<file path="config.mk">
export PLATFORM = ihp-sg13g2
export DESIGN_NAME = seg_counter_mux
export DESIGN_NICKNAME = d
export VERILOG_FILES = /design/src/rtl/seg7_pkg.sv /design/src/rtl/seg7_decode.sv /design/src/rtl/seg_counter_mux.sv
export SDC_FILE = /design/constraint.sdc
export NUM_CORES = 1
export LEC_CHECK = 0
export BUFFER_PORTS_ARGS = -buffer_cell sg13g2_buf_2
export CORE_MARGIN = 17
export CORE_UTILIZATION = 50
export DETAILED_ROUTE_END_ITERATION = 12
export PLACE_DENSITY = 0.82
export SETUP_SLACK_MARGIN = 0.15
export SLEW_MARGIN = 20
export SYNTH_ARGS = -nofsm -noshare
export SYNTH_HDL_FRONTEND = slang
export SYNTH_SLANG_ARGS = --single-unit
</file>
<file path="constraint.sdc">
create_clock -name i_clk -period 1.64 [get_ports i_clk]
set_input_delay 0.164 -clock i_clk [delete_from_list [all_inputs] [get_ports i_clk]]
set_output_delay 0.164 -clock i_clk [all_outputs]
set_load 0.01 [all_outputs]
</file>
<file path="src/rtl/seg7_pkg.sv">
// Shared 7-segment definitions for the Tang Nano 9K display counters.
// Segment byte layout: bit7 = a ... bit1 = g, bit0 = dp, active-high.
package seg7_pkg;

  localparam int CLK_HZ = 27_000_000;

  localparam logic [7:0] SEG_0     = 8'hFC;
  localparam logic [7:0] SEG_1     = 8'h60;
  localparam logic [7:0] SEG_2     = 8'hDA;
  localparam logic [7:0] SEG_3     = 8'hF2;
  localparam logic [7:0] SEG_4     = 8'h66;
  localparam logic [7:0] SEG_5     = 8'hB6;
  localparam logic [7:0] SEG_6     = 8'hBE;
  localparam logic [7:0] SEG_7     = 8'hE0;
  localparam logic [7:0] SEG_8     = 8'hFE;
  localparam logic [7:0] SEG_9     = 8'hF6;
  localparam logic [7:0] SEG_BLANK = 8'h00;

  localparam int SEG_DP_BIT = 0;

  // Force the decimal point of a glyph to the given state.
  function automatic logic [7:0] seg_dp(input logic [7:0] s, input logic dp);
    logic [7:0] r;
    r = s;
    r[SEG_DP_BIT] = dp;
    return r;
  endfunction

endpackage

</file>
<file path="src/rtl/seg7_decode.sv">
// BCD digit to 7-segment glyph; blank forces all segments off.
module seg7_decode
  import seg7_pkg::*;
(
  input  logic [3:0] bcd,
  input  logic       blank,
  output logic [7:0] seg
);

  // Glyph lookup; non-BCD codes show nothing, dp is always off.
  always_comb begin
    seg = SEG_BLANK;
    if (!blank) begin
      case (bcd)
        4'd0:    seg = SEG_0;
        4'd1:    seg = SEG_1;
        4'd2:    seg = SEG_2;
        4'd3:    seg = SEG_3;
        4'd4:    seg = SEG_4;
        4'd5:    seg = SEG_5;
        4'd6:    seg = SEG_6;
        4'd7:    seg = SEG_7;
        4'd8:    seg = SEG_8;
        4'd9:    seg = SEG_9;
        default: seg = SEG_BLANK;
      endcase
    end
    seg = seg_dp(seg, 1'b0);
  end

endmodule

</file>
<file path="src/rtl/seg_counter_mux.sv">
// N-digit BCD up/down counter with a multiplexed common-anode 7-seg scan.
// Each digit has its own decoder; the scan just selects a ready glyph.
module seg_counter_mux
  import seg7_pkg::*;
#(
  parameter int DIGITS   = 4,
  parameter int TICK_DIV = 27_000_000,
  parameter int SCAN_DIV = 27_000,
  parameter int BLANK_LZ = 1
) (
  input  logic              i_clk,
  input  logic              w_rst,
  input  logic              i_en,
  input  logic              i_up,
  input  logic              i_clr,
  output logic [7:0]        o_seg,
  output logic [DIGITS-1:0] o_dig,
  output logic              o_tick,
  output logic              o_wrap
);

  localparam int TW = $clog2(TICK_DIV);
  localparam int SW = $clog2(SCAN_DIV);
  localparam int IW = (DIGITS > 1) ? $clog2(DIGITS) : 1;

  logic [TW-1:0]            tick_cnt;
  logic                     step;
  logic [DIGITS-1:0][3:0]   dig, dig_nxt;
  logic                     cy;
  logic                     wrap_nxt;
  logic [SW-1:0]            scan_cnt;
  logic [IW-1:0]            idx;
  logic                     zero_above;
  logic [DIGITS-1:0]        lz, blank;
  logic [DIGITS-1:0][7:0]   glyph;

  // Clear wins over a step, so a step only fires on an enabled, uncleared terminal count.
  assign step = i_en && !i_clr && (tick_cnt == TW'(TICK_DIV - 1));

  // Ripple carry/borrow through the digit chain; a carry out of the top digit is a wrap.
  always_comb begin
    dig_nxt = dig;
    cy      = 1'b1;
    for (int i = 0; i < DIGITS; i++) begin
      if (cy) begin
        if (i_up) begin
          if (dig[i] == 4'd9) dig_nxt[i] = 4'd0;
          else begin
            dig_nxt[i] = dig[i] + 4'd1;
            cy         = 1'b0;
          end
        end else begin
          if (dig[i] == 4'd0) dig_nxt[i] = 4'd9;
          else begin
            dig_nxt[i] = dig[i] - 4'd1;
            cy         = 1'b0;
          end
        end
      end
    end
    wrap_nxt = cy;
  end

  // lz[i]: digit i and every digit above it are zero.
  always_comb begin
    lz         = '0;
    zero_above = 1'b1;
    for (int i = DIGITS - 1; i >= 0; i--) begin
      zero_above = zero_above & (dig[i] == 4'd0);
      lz[i]      = zero_above;
    end
  end

  for (genvar g = 0; g < DIGITS; g++) begin : g_dig
    assign blank[g] = (BLANK_LZ != 0) && (g != 0) && lz[g];
    seg7_decode u_dec (
      .bcd   (dig[g]),
      .blank (blank[g]),
      .seg   (glyph[g])
    );
  end

  // Step prescaler: frozen by i_en low, zeroed by i_clr.
  always_ff @(posedge i_clk or posedge w_rst) begin
    if (w_rst)                                 tick_cnt <= '0;
    else if (i_clr)                            tick_cnt <= '0;
    else if (i_en) begin
      if (tick_cnt == TW'(TICK_DIV - 1))       tick_cnt <= '0;
      else                                     tick_cnt <= tick_cnt + 1'b1;
    end
  end

  // Counter value: clear first, then the step.
  always_ff @(posedge i_clk or posedge w_rst) begin
    if (w_rst)       dig <= '0;
    else if (i_clr)  dig <= '0;
    else if (step)   dig <= dig_nxt;
  end

  // Event pulses land in the cycle after the step cycle.
  always_ff @(posedge i_clk or posedge w_rst) begin
    if (w_rst) begin
      o_tick <= 1'b0;
      o_wrap <= 1'b0;
    end else begin
      o_tick <= step;
      o_wrap <= step & wrap_nxt;
    end
  end

  // Free-running scan: dwell SCAN_DIV cycles per digit, LSD first.
  always_ff @(posedge i_clk or posedge w_rst) begin
    if (w_rst) begin
      scan_cnt <= '0;
      idx      <= '0;
    end else if (scan_cnt == SW'(SCAN_DIV - 1)) begin
      scan_cnt <= '0;
      idx      <= (idx == IW'(DIGITS - 1)) ? '0 : idx + 1'b1;
    end else begin
      scan_cnt <= scan_cnt + 1'b1;
    end
  end

  // Digit select and glyph registered together from the same idx so they never skew.
  always_ff @(posedge i_clk or posedge w_rst) begin
    if (w_rst) begin
      o_dig <= ~DIGITS'(1);
      o_seg <= SEG_0;
    end else begin
      o_dig <= ~(DIGITS'(1) << idx);
      o_seg <= glyph[idx];
    end
  end

endmodule

</file>
==> impl_results.md, run 1 <==
- Status: finished with violations
- Failing checks: max-fanout violations
- Core Footprint: 0.01678 sq mm
- Util after Layout: about 54%
- Crit path kind: reg2reg
- Yosys top cell area share: 40.57%
- DIE AREA: approximately 0.027 sq mm
- Leak: 519.2 nW
- Detailed placement HPWL: 11050 um
- Slowest-stage cell, CP: dfrbpq_1
- Peak ir drop on the vdd network: just over 6000 uV
- ANT nets after route: 0
- Ports: 19
- Total track usage: approximately 7.4%
- CTS clk-pin slew, worst paths: roughly 0.040 ns
- Final-layout fill cell count: ~930
- Power density over cell area: between 400 and 500 mW/mm^2
- Die Y: about 160 um
- CP max FO: 6
- Clock Path Buffers: 2
- Final Hold Vio Count: 0
- First-pass GRT wire length: 23800 um
- Number of port buffers: 17
- Post-Syn Area: approximately 0.0086 sq mm
- Cell taking the most area after synthesis: dfrbpq_1
- PnR worst setup slack: between 0.2 and 0.25 ns
- CTS H-tree lvls: 4
- Sink Count: 71
- Via Count: roughly 4300
- Synth Area per Inst: about 15 sq um
- Final setup viols: 0
- Power Internal: ~0.0031 W
- Psw: just under 0.0006 W
- YS warnings: 1
- FP Rows: 34
- Post-Route WL: between 10000 and 15000 um
- Clock power share: between 30% and 40%
- Crit end category: register
- Reg2Reg Depth: 6
- Routed vias/inst: around 6.7
- Final Cycle Share: a little under nine tenths
- Largest cells by area after synthesis: dfrbpq_1, nor2_1, nand3_1, xor2_1, o21ai_1
- Sw Share: between 10% and 20%
- Gate power share: 3.0%
- Placement Setup Slack: 0.2055 ns
- Relative slew margins: between 80% and 90%
- Distinct cells, synth: 37
- Mapped Cells: 589
- Share of cells above drive strength 1: slightly above 8%
- Worst-Margin Slew: between 0.3 and 0.4 ns
- CP startpoint kind: register
- Crit-path max cell delay: around 0.24 ns
- Total grt overflow: 0
- MaxCap Viol Count: 0
- RSZ-0062 raised after global routing: false
- Seq pwr share: between 60% and 70%
- WP data arrival: between 1.5 and 2 ns
- Diode count: 0
- Worst Path Required: about 1.9 ns
- First-pass detailed-route iteration total: 4
- Syn_nets: about 600
- Fin nets: ~640
- Post-route DRC violation count: 0
- Max-fanout violation count: 1
- Hold Crit Depth: 3
- Largest net degree at the start of global routing: 17
- F_max: between 700 and 800 MHz
- Total clock buffers created by CTS: 17
- Post-synthesis sequential area ratio: between 40% and 50%
- P&R area growth vs syn: 6.581%
- Tapcells: 0
- Vias in the first global route: 4115
- Die width: 165.0 um
- Routed length per placed instance: approximately 22 um
- Max Slew Vio Count: 0
- RePlAce Congestion: ~0.46
- CTS root buffer: buf_4
- TritonCTS clock tree: built
- Critical-path cell list: nand4_1 > nor3_2 > buf_1 > nand3_1 > or3_1 > a21oi_1
- HP Class: in2reg
- Flops & latches, synth: 71
- Post-Route Hold Slack: between 0.05 and 0.06 ns
- Initial antenna violation count: 0
- Final min period: between 1 and 1.5 ns
- First-iteration detailed-routing DRC count: approximately 340
- Skew-Pair Late Insertion Delay: ~0.33 ns
- TNS Setup: 0 ns
- Starting Density: between 50% and 60%
- Layout Skew: around 0.0067 ns
## power by group through the flow
stage	clock, W	sequential [W]	combinational, W
floorplan	0	0.00238	0.0000826
global placement	0	0.00239	0.000106
detailed placement	0	0.00239	0.000110
CTS	0.00126	0.00236	0.000113
global route	0.00134	0.00236	0.000127
finish	0.00124	0.00236	0.000112
## final timing paths
| check | endpoint | slack (ns) | start |
|---|---|---|---|
| max | tick_cnt[18] | 0.24 | tick_cnt[2] |
| min | tick_cnt[0] | 0.06 | i_en |
| max reg2reg | tick_cnt[18] | 0.24 | tick_cnt[2] |
| min reg2reg | scan_cnt[2] | 0.29 | scan_cnt[2] |
| max in group asynchronous | tick_cnt[14] | 1.03 | w_rst |
| min in group asynchronous | scan_cnt[8] | 0.11 | w_rst |
## layer usage
metal | up-vias | track usage, % | routed length (um)
Metal1 | 2181 | - | -
Metal4 | 2 | 0.05075 | 756
Metal3 | 175 | 10.75 | 5852
Metal2 | 1935 | 19.79 | 7827
Metal5 | - | 0 | 4
## kinds of logic after synthesis
logic type / Yosys count / synth area share, %
AND/OR/NAND/NOR: 285 / 31.66
AO/OA/AOI/OAI: 100 / 11.97
buffers and inverters: 92 / 8.782
flip-flops: 71 / 40.57
XOR/XNOR: 36 / 6.094
multiplexers: 4 / 0.8464
other: 1 / 0.08464
## cells in the mapped netlist (all sizes together)
master and n:
o21ai 33, xnor2 15, inv 37, nand2 34, and2 13, and3 8, a221oi 10, and4 9
xor2 21, nand3 37, tielo 1, nor3 17, a21o 7, nor2b 15, nand4 27, buf 55
nor4 12, nor2 63, or2 12, a22oi 16, a21oi 34, mux2 4, nand3b 11, nand2b 19
dfrbpq 71, or4 2, or3 6
## cells in the final DEF (no fill, tap or decap), drive strengths merged, types with 4 or more instances in the layout
master and n:
buf 101, dfrbpq 71, nor2 63, inv 46, nand3 37, nand2 34
a21oi 34, o21ai 33, nand4 27, xor2 21, nand2b 19, nor3 17
a22oi 16, xnor2 15, nor2b 15, and2 13, or2 12, nor4 12
nand3b 11, a221oi 10, and4 9, and3 8, a21o 7, or3 6
mux2 4
## repair_timing
action	in CTS	in global routing
setup buffers	0	4
gates resized for setup	0	0
setup endpoints to repair	0	14
hold endpoints to repair	1	0
hold buffers	1	0
## worst max-delay path, delay by kind of cell, from the launching register on
| kind | cells | cell delay, ns |
|---|---|---|
| AOI/OAI and AO/OA | 1 | 0.08 |
| buffers and inverters | 1 | 0.18 |
| DFF | 1 | 0.24 |
| and+or+nand+nor | 4 | 0.79 |
## registers in the layout, indices dropped and copies added, names as in the netlist
register / count
o_tick: 1
scan_cnt: 15
idx: 2
o_seg: 7
dig: 16
o_wrap: 1
o_dig: 4
tick_cnt: 25
## through the flow
stage | power (W) | area, sq um | cells
6_report | 0.003718 | 9139 | 645
2_1_floorplan | 0.002467 | 8577 | 589
3_5_place_dp | 0.002498 | 8638 | 614
3_3_place_gp | 0.002492 | 8638 | 614
4_1_cts | 0.003740 | 9096 | 641
5_1_grt | 0.003828 | 9139 | 645
## cell type report
cell class / count / area, sq um / share of cell area (%)
multi-input cells: 425 / 4336 / 47.45
flip-flops and latches: 71 / 3478 / 38.06
repair buffers: 85 / 673.1 / 7.365
clock buffers: 17 / 391.9 / 4.288
inverters: 37 / 203.2 / 2.224
clock inverters: 9 / 48.99 / 0.5360
tie cells: 1 / 7.258 / 0.07941
(Power assumes the default switching activity.)
==> inputs of run 2 (changes only) <==
--- a/config.mk
+++ b/config.mk
@@ -5,7 +5,7 @@
 export SDC_FILE = /design/constraint.sdc
 export NUM_CORES = 1
 export LEC_CHECK = 0
-export BUFFER_PORTS_ARGS = -buffer_cell sg13g2_buf_2
+export BUFFER_PORTS_ARGS = -buffer_cell sg13g2_buf_4
 export CORE_MARGIN = 17
 export CORE_UTILIZATION = 50
 export DETAILED_ROUTE_END_ITERATION = 12
==> impl_results.md, run 2 (synthesis results as in run 1) <==
- Status: finished with violations
- Failing checks: max-fanout violations
- Critical-path cell list: nand4_1 > nor3_2 > buf_2 > nand3_1 > or3_1 > a21oi_1
- Worst Path Required: 1.84 ns (about the same)
- Routed length per placed instance: 22.66 um (+1.2%)
- Storage element area: 0.003478 sq mm (unchanged)
- Tapcells: 0 (unchanged)
- Layout Skew: 0.004512 ns (-0.002169 ns)
- Relative slew margins: 84.81% (-3.0 points)
- CP startpoint kind: register
- Total clock buffers created by CTS: 17 (unchanged)
- Routed wl Metal4: 662 um (-12%)
- Util after Layout: 55.03% (+0.56 points)
- F_max: 726.5 MHz (+1.4%)
- Routed vias/inst: 6.626 (-0.45%)
- Peak ir drop on the vdd network: 4662 uV (-25%)
- Starting Density: 51.10% (unchanged)
- Sink Count: 71 (unchanged)
- CP max FO: 7 (+1)
- Capturing point of the worst reg2reg path: tick_cnt[18]
- ANT nets after route: 0 (unchanged)
- Core Footprint: 0.01678 sq mm (unchanged)
- Fin nets: 645 (+0.31%)
- Crit-path max cell delay: 0.23 ns (about the same)
- First-iteration detailed-routing DRC count: 283 (-17%)
- Metal3 wire len: 6194 um (+5.8%)
- Skew-Pair Late Insertion Delay: 0.33 ns (about the same)
- Vias in the first global route: 4096 (-0.46%)
- RePlAce Congestion: 0.4536 (-2.4%)
- Post-Route WL: 14660 um (+1.5%)
- Die width: 165.0 um (unchanged)
- WP buf/inv: 1 (unchanged)
- Leak: 514.1 nW (-0.97%)
- Final-layout fill cell count: 937 (+1.2%)
- P&R area growth vs syn: 7.681%
- Diode count: 0 (unchanged)
- WL Metal2: 7804 um (-0.29%)
- Max Slew Vio Count: 0 (unchanged)
- Worst-Margin Slew: 0.3808 ns (+0.07531 ns)
- Total grt overflow: 0 (unchanged)
- Clock Path Buffers: 2 (unchanged)
- Biggest regs: tick_cnt: 25 flops, dig: 16 flops, scan_cnt: 15 flops
- First-pass GRT wire length: 24260 um (+1.9%)
- MaxCap Viol Count: 0 (unchanged)
- DIE AREA: 0.02721 sq mm (unchanged)
- Share of cells above drive strength 1: 8.192% (+0.13 points)
- Largest Register: tick_cnt
- Final Cycle Share: 83.93% (-1.2 points)
- CTS H-tree lvls: 4 (unchanged)
- Number of flip-flops in the largest register: 25 (unchanged)
- Multi-input gate area: 0.004336 sq mm (unchanged)
- Via Count: 4287 (-0.14%)
- Most frequent cells in the layout: dfrbpq_1, buf_1, nor2_1
- Die Y: 165.0 um (unchanged)
- Final setup viols: 0 (unchanged)
- Max-fanout violation count: 1 (unchanged)
- Crit path kind: reg2reg
- Final Hold Vio Count: 0 (unchanged)
- FP Rows: 34 (unchanged)
- Reg2Reg Depth: 6 (unchanged)
- Crit-path leading delay family: simple AND/OR/NAND/NOR gates
- PnR worst setup slack: 0.2635 ns (+0.01953 ns)
- TNS Setup: 0 ns (unchanged)
- Final min period: 1.377 ns (-0.01953 ns)
- Most common library cell in the layout ignoring fill and taps: dfrbpq_1
- CTS clk-pin slew, worst paths: 0.03 ns (about the same)
- Post-route DRC violation count: 0 (unchanged)
- Crit end category: register
- Ports: 19 (unchanged)
- RSZ-0062 raised after global routing: false
- Slowest-stage cell, CP: dfrbpq_1
- Placement Setup Slack: 0.2208 ns (+0.01522 ns)
- CTS root buffer: buf_4
- WP data arrival: 1.58 ns (-0.02 ns)
- Reg2Reg Launch Point: tick_cnt[7]
- Initial antenna violation count: 0 (unchanged)
- Detailed placement HPWL: 11020 um (-0.24%)
- TritonCTS clock tree: built
- Flop2flop setup slack: 0.26 ns (+0.02 ns)
- Largest net degree at the start of global routing: 17 (unchanged)
- Power density over cell area: 402.0 mW/mm^2 (-1.2%)
- First-pass detailed-route iteration total: 4 (unchanged)
- Total track usage: 7.607% (+0.22 points)
- Number of port buffers: 17 (unchanged)
- HP Class: in2async
run 2: how the worst max path moves through the flow:
stage,start,endpoint,slack [ns],cells after the start
floorplan,i_en,o_wrap,0.39,8
global placement,tick_cnt[3],tick_cnt[18],0.29,6
detailed placement,tick_cnt[3],tick_cnt[18],0.22,6
CTS,tick_cnt[2],tick_cnt[18],0.20,6
global route,tick_cnt[13],dig[9],0.16,7
finish,tick_cnt[7],tick_cnt[18],0.26,6
run 2: cell type report:
type | count | area share, %
Tie cell | 1 | 0.07860
Clock inverter | 9 | 0.5306
Multi-Input combinational cell | 425 | 46.96
Inverter | 37 | 2.201
Sequential cell | 71 | 37.67
Timing Repair Buffer | 87 | 8.312
Clock buffer | 17 | 4.244
run 2: per-stage QoR:
stage | area (sq um) | hold slack, ns | instances | power (W)
global placement | 8725 | 0.2808 | 612 | 0.002495
floorplan | 8577 | 0.2687 | 589 | 0.002467
CTS | 9166 | 0.1092 | 638 | 0.003738
detailed placement | 8725 | 0.2980 | 612 | 0.002500
finish | 9233 | 0.1131 | 647 | 0.003712
global route | 9233 | 0.09827 | 647 | 0.003824
run 2: report_power, final:
group / switching (W) / internal [W]
logic: 0.0000770 / 0.0000364
clock network: 0.000485 / 0.000750
registers: 0.00000987 / 0.00235
total: 0.000571 / 0.00314
run 2: per-layer routing:
layer / part of all wire (%) / GRT usage (%) / vias to the layer above
Metal5: 0 / 0 / -
Metal4: 4.5 / 0.2707 / 0
Metal3: 42 / 11.24 / 133
Metal2: 53 / 19.95 / 1970
Metal1: - / - / 2184
run 2: repair_timing:
action                                  in CTS  in global routing
endpoints found under the setup margin       0                 11
setup buffers                                0                  9
resized for setup                            0                  0
hold buffers                                 0                  0
==> inputs of run 3 (changes only) <==
--- a/config.mk
+++ b/config.mk
@@ -5,6 +5,7 @@
 export SDC_FILE = /design/constraint.sdc
 export NUM_CORES = 1
 export LEC_CHECK = 0
+export ABC_AREA = 1
 export BUFFER_PORTS_ARGS = -buffer_cell sg13g2_buf_4
 export CORE_MARGIN = 17
 export CORE_UTILIZATION = 50
==> constraint.sdc (replaced) <==
create_clock -name i_clk -period 1.1 [get_ports i_clk]
set_input_delay 0.11 -clock i_clk [delete_from_list [all_inputs] [get_ports i_clk]]
set_output_delay 0.11 -clock i_clk [all_outputs]
set_load 0.01 [all_outputs]
==> impl_results.md, run 3 <==
- Status: finished with violations
- Failing checks: max-fanout violations, negative setup slack
- Crit-path most repeated cell: nand2_2
- Post-Syn Area: 0.007474 sq mm (-13%)
- Reg2Reg Depth: 12 (+6)
- Capturing point of the worst reg2reg path: dig[1]
- Metal3 wire len: 7783 um (+26%)
- Seq pwr share: 59.9% (-3.8 points)
- FP Rows: 31 (-8.8%)
- WP data arrival: 1.73 ns (+0.15 ns)
- Mapped Cells: 551 (-6.5%)
- Final min period: 1.526 ns (+0.1490 ns)
- Vias in the first global route: 4496 (+9.8%)
- Largest net degree at the start of global routing: 17 (unchanged)
- Critical-path cell list: nand2_2 > buf_1 > buf_2 > nor3_2 > nand2_2 > nor2_2 > nand3_1 > nor2_2 > nand2_2 > inv_4 > o21ai_1 > o21ai_1
- PnR worst setup slack: -0.4255 ns (-0.6890 ns)
- Final Non-Filler Cells: 830 (+28%)
- Routed length per placed instance: 26.09 um (+15%)
- P&R area growth vs syn: 41.54%
- Skew-Pair Late Insertion Delay: 0.34 ns (about the same)
- Hold endpoint: dig[7]
- Yosys top cell area share: 46.54% (+6.0 points)
- Cell taking the most area after synthesis: dfrbpq_1
- Core Footprint: 0.01429 sq mm (-15%)
- RSZ-0062 raised after global routing: true
- Max-fanout violation count: 1 (unchanged)
- Total clock buffers created by CTS: 17 (unchanged)
- Post-route DRC violation count: 0 (unchanged)
- Peak ir drop on the vdd network: 15540 uV (+230%)
- Commonest cells post-synth: inv_1, dfrbpq_1, nor2_1
- Final setup viols: 55 (+55)
- Detailed placement HPWL: 11370 um (+3.1%)
- TritonCTS clock tree: built
- CTS H-tree lvls: 4 (unchanged)
- DIE AREA: 0.02442 sq mm (-10%)
- First-iteration detailed-routing DRC count: 532 (+88%)
- HP Class: in2reg
- Synth Area per Inst: 13.56 sq um (-6.8%)
- CTS clk-pin slew, worst paths: 0.04 ns (about the same)
- Power density over cell area: 555.2 mW/mm^2 (+38%)
- Routed wl Metal4: 3477 um (+430%)
- Die width: 156.3 um (-5.3%)
- Sink Count: 71 (unchanged)
- Worst-Margin Slew: 0.2596 ns (-0.1213 ns)
- Hold Crit Depth: 3
- Crit end category: register
- Power Internal: 0.004821 W (+54%)
- Count leader, synth: inv_1
- ANT nets after route: 0 (unchanged)
- Flop2flop setup slack: -0.43 ns (-0.69 ns)
- Worst Path Required: 1.31 ns (-0.53 ns)
- Psw: 0.001052 W (+84%)
- Final Hold Vio Count: 0 (unchanged)
- Largest family of logic cells by synthesized area: simple AND/OR/NAND/NOR gates
- YS warnings: 1 (unchanged)
- Share of cells above drive strength 1: 26.87% (+19 points)
- Most common library cell in the layout ignoring fill and taps: buf_1
- Clock Path Buffers: 2 (unchanged)
- Tapcells: 0 (unchanged)
- Layout Skew: 0.006040 ns (+0.001528 ns)
- Gate power share: 6.2% (+3.1 points)
- Post-synthesis sequential area ratio: 46.54% (+6.0 points)
- MaxCap Viol Count: 0 (unchanged)
- Clock power share: 33.9% (+0.6 points)
- Initial antenna violation count: 0 (unchanged)
- First-pass detailed-route iteration total: 5 (+1)
- Crit-path max cell delay: 0.19 ns (-0.04 ns)
- Xor/xnor share of the synthesized area: 2.913% (-3.2 points)
- Max Slew Vio Count: 0 (unchanged)
- Flops & latches, synth: 71 (unchanged)
- Number of port buffers: 17 (unchanged)
- Distinct cells, synth: 30 (-19%)
- F_max: 655.5 MHz (-9.8%)
- Post-Route Hold Slack: 0.05996 ns (-0.05318 ns)
- CP max FO: 4 (-3)
- CTS root buffer: buf_4
- Post-DP Area: 0.008920 sq mm (+2.2%)
- Largest cells by area after synthesis: dfrbpq_1, o21ai_1, inv_1, nor2_1, nand2_1
- Syn_nets: 556 (-6.4%)
- Starting Density: 52.31% (+1.2 points)
- Die Y: 156.3 um (-5.3%)
- Relative slew margins: 89.65% (+4.8 points)
- TNS Setup: -16.73 ns (-16.73 ns)
- Reg2Reg Launch Point: tick_cnt[0]
- Sw Share: 17.91% (+2.5 points)
- Biggest regs: tick_cnt: 25 flops, dig: 16 flops, scan_cnt: 15 flops
- Crit path kind: reg2reg
- Synth Flop Type: dfrbpq_1
- Most frequent cells in the layout: buf_1, inv_1, o21ai_1
- Fin nets: 822 (+27%)
- Total track usage: 9.966% (+2.4 points)
- Mux contribution to synthesized area: 0% (-0.85 points)
- WL Metal2: 10340 um (+32%)
- Top routing layer in use: Metal5
- RePlAce Congestion: 0.4737 (+4.4%)
- Inst Count DP: 710 (+16%)
- Routed vias/inst: 6.445 (-2.7%)
- Largest Register: tick_cnt
- Total grt overflow: 0 (unchanged)
- Number of flip-flops in the largest register: 25 (unchanged)
- Compound-Gate Fraction of Synth Area: 14.20% (+2.2 points)
- Hold Startpoint: i_clr
- Final Cycle Share: 138.7% (+55 points)
- CP startpoint kind: register
- Slowest-stage cell, CP: dfrbpq_2
- Post-route cell area: 0.01058 sq mm (+15%)
- Ports: 19 (unchanged)
- Diode count: 0 (unchanged)
- Leak: 326.3 nW (-37%)
- Simple-gate share of the synthesized area: 27.60% (-4.1 points)
- Via Count: 5349 (+25%)
- First-pass GRT wire length: 28090 um (+16%)
- Post-Route WL: 21650 um (+48%)
-- run 3: changes by cell type in the layout (fill, tap and decap cells not counted), moves of 13 or more --
cell      delta
nand2_2     +29
xor2_1      -18
nand4_1     -19
inv_2       +22
nor2_2      +27
dfrbpq_1    -14
inv_1       +35
nor2_1      -14
o21ai_1     +28
buf_2       +34
nand2b_1    -16
dfrbpq_2    +14
buf_1      +135
a22oi_1     -13
-- run 3: cell families (layout without fill, tap and decap cells) --
| group | after synthesis | after routing |
|---|---|---|
| AO/OA/AOI/OAI | 112 | 112 |
| XOR/XNOR | 15 | 15 |
| buffers and inverters | 112 | 391 |
| flip-flops | 71 | 71 |
| other | 1 | 1 |
| AND/OR/NAND/NOR | 240 | 240 |
-- run 3: how the worst max path moves through the flow --
stage,depth (start not counted),to,slack [ns],startpoint
finish,12,dig[1],-0.43,tick_cnt[0]
global route,13,tick_cnt[16],-0.53,tick_cnt[0]
CTS,11,tick_cnt[22],-0.21,tick_cnt[3]
detailed placement,11,tick_cnt[24],-0.25,tick_cnt[3]
global placement,10,dig[14],-0.13,tick_cnt[13]
floorplan,13,scan_cnt[14],-0.24,scan_cnt[0]
-- run 3: final cells by class --
cell class,instances,area (sq um)
tie cells,1,7.258
fillers,520,3709
flip-flops and latches,71,3504
clock buffers,23,435.5
repair buffers,260,2217
inverters,99,607.8
clock inverters,9,48.99
multi-input cells,367,3758
-- run 3: critical path, delay by kind of cell (launching register included) --
kind / cells / cell delay, ns
AOI/OAI and AO/OA: 2 / 0.16
DFF: 1 / 0.19
buffers and inverters: 3 / 0.24
and+or+nand+nor: 7 / 0.80
-- run 3: metal layers --
metal,vias up,global-route usage [%]
Metal4,8,1.080
Metal2,2427,26.97
Metal5,-,0
Metal3,517,13.45
Metal1,2397,-
-- run 3: power groups by stage --
stage,registers (W),clock network [W],logic [W]
finish,0.00352,0.00199,0.000365
global route,0.00352,0.00210,0.000399
CTS,0.00352,0.00196,0.000325
detailed placement,0.00355,0,0.000306
global placement,0.00355,0,0.000294
floorplan,0.00356,0,0.000171
-- run 3: stage by stage --
step / total power [W] / util, % / setup slack [ns]
after floorplan: 0.003729 / - / -0.2402
after global placement: 0.003847 / 62.43 / -0.1322
after detailed placement: 0.003860 / 62.43 / -0.2534
after CTS: 0.005802 / 70.19 / -0.2088
after global routing: 0.006013 / 74.04 / -0.5266
final: 0.005873 / 74.04 / -0.4255
-- run 3: repair_timing --
| action | CTS | global route |
|---|---|---|
| setup buffers | 54 | 31 |
| gates resized for setup | 50 | 75 |
| pin swaps | 29 | 38 |
| hold buffers | 3 | 0 |
| hold endpoints to repair | 4 | 0 |
| setup endpoints to repair | 57 | 60 |
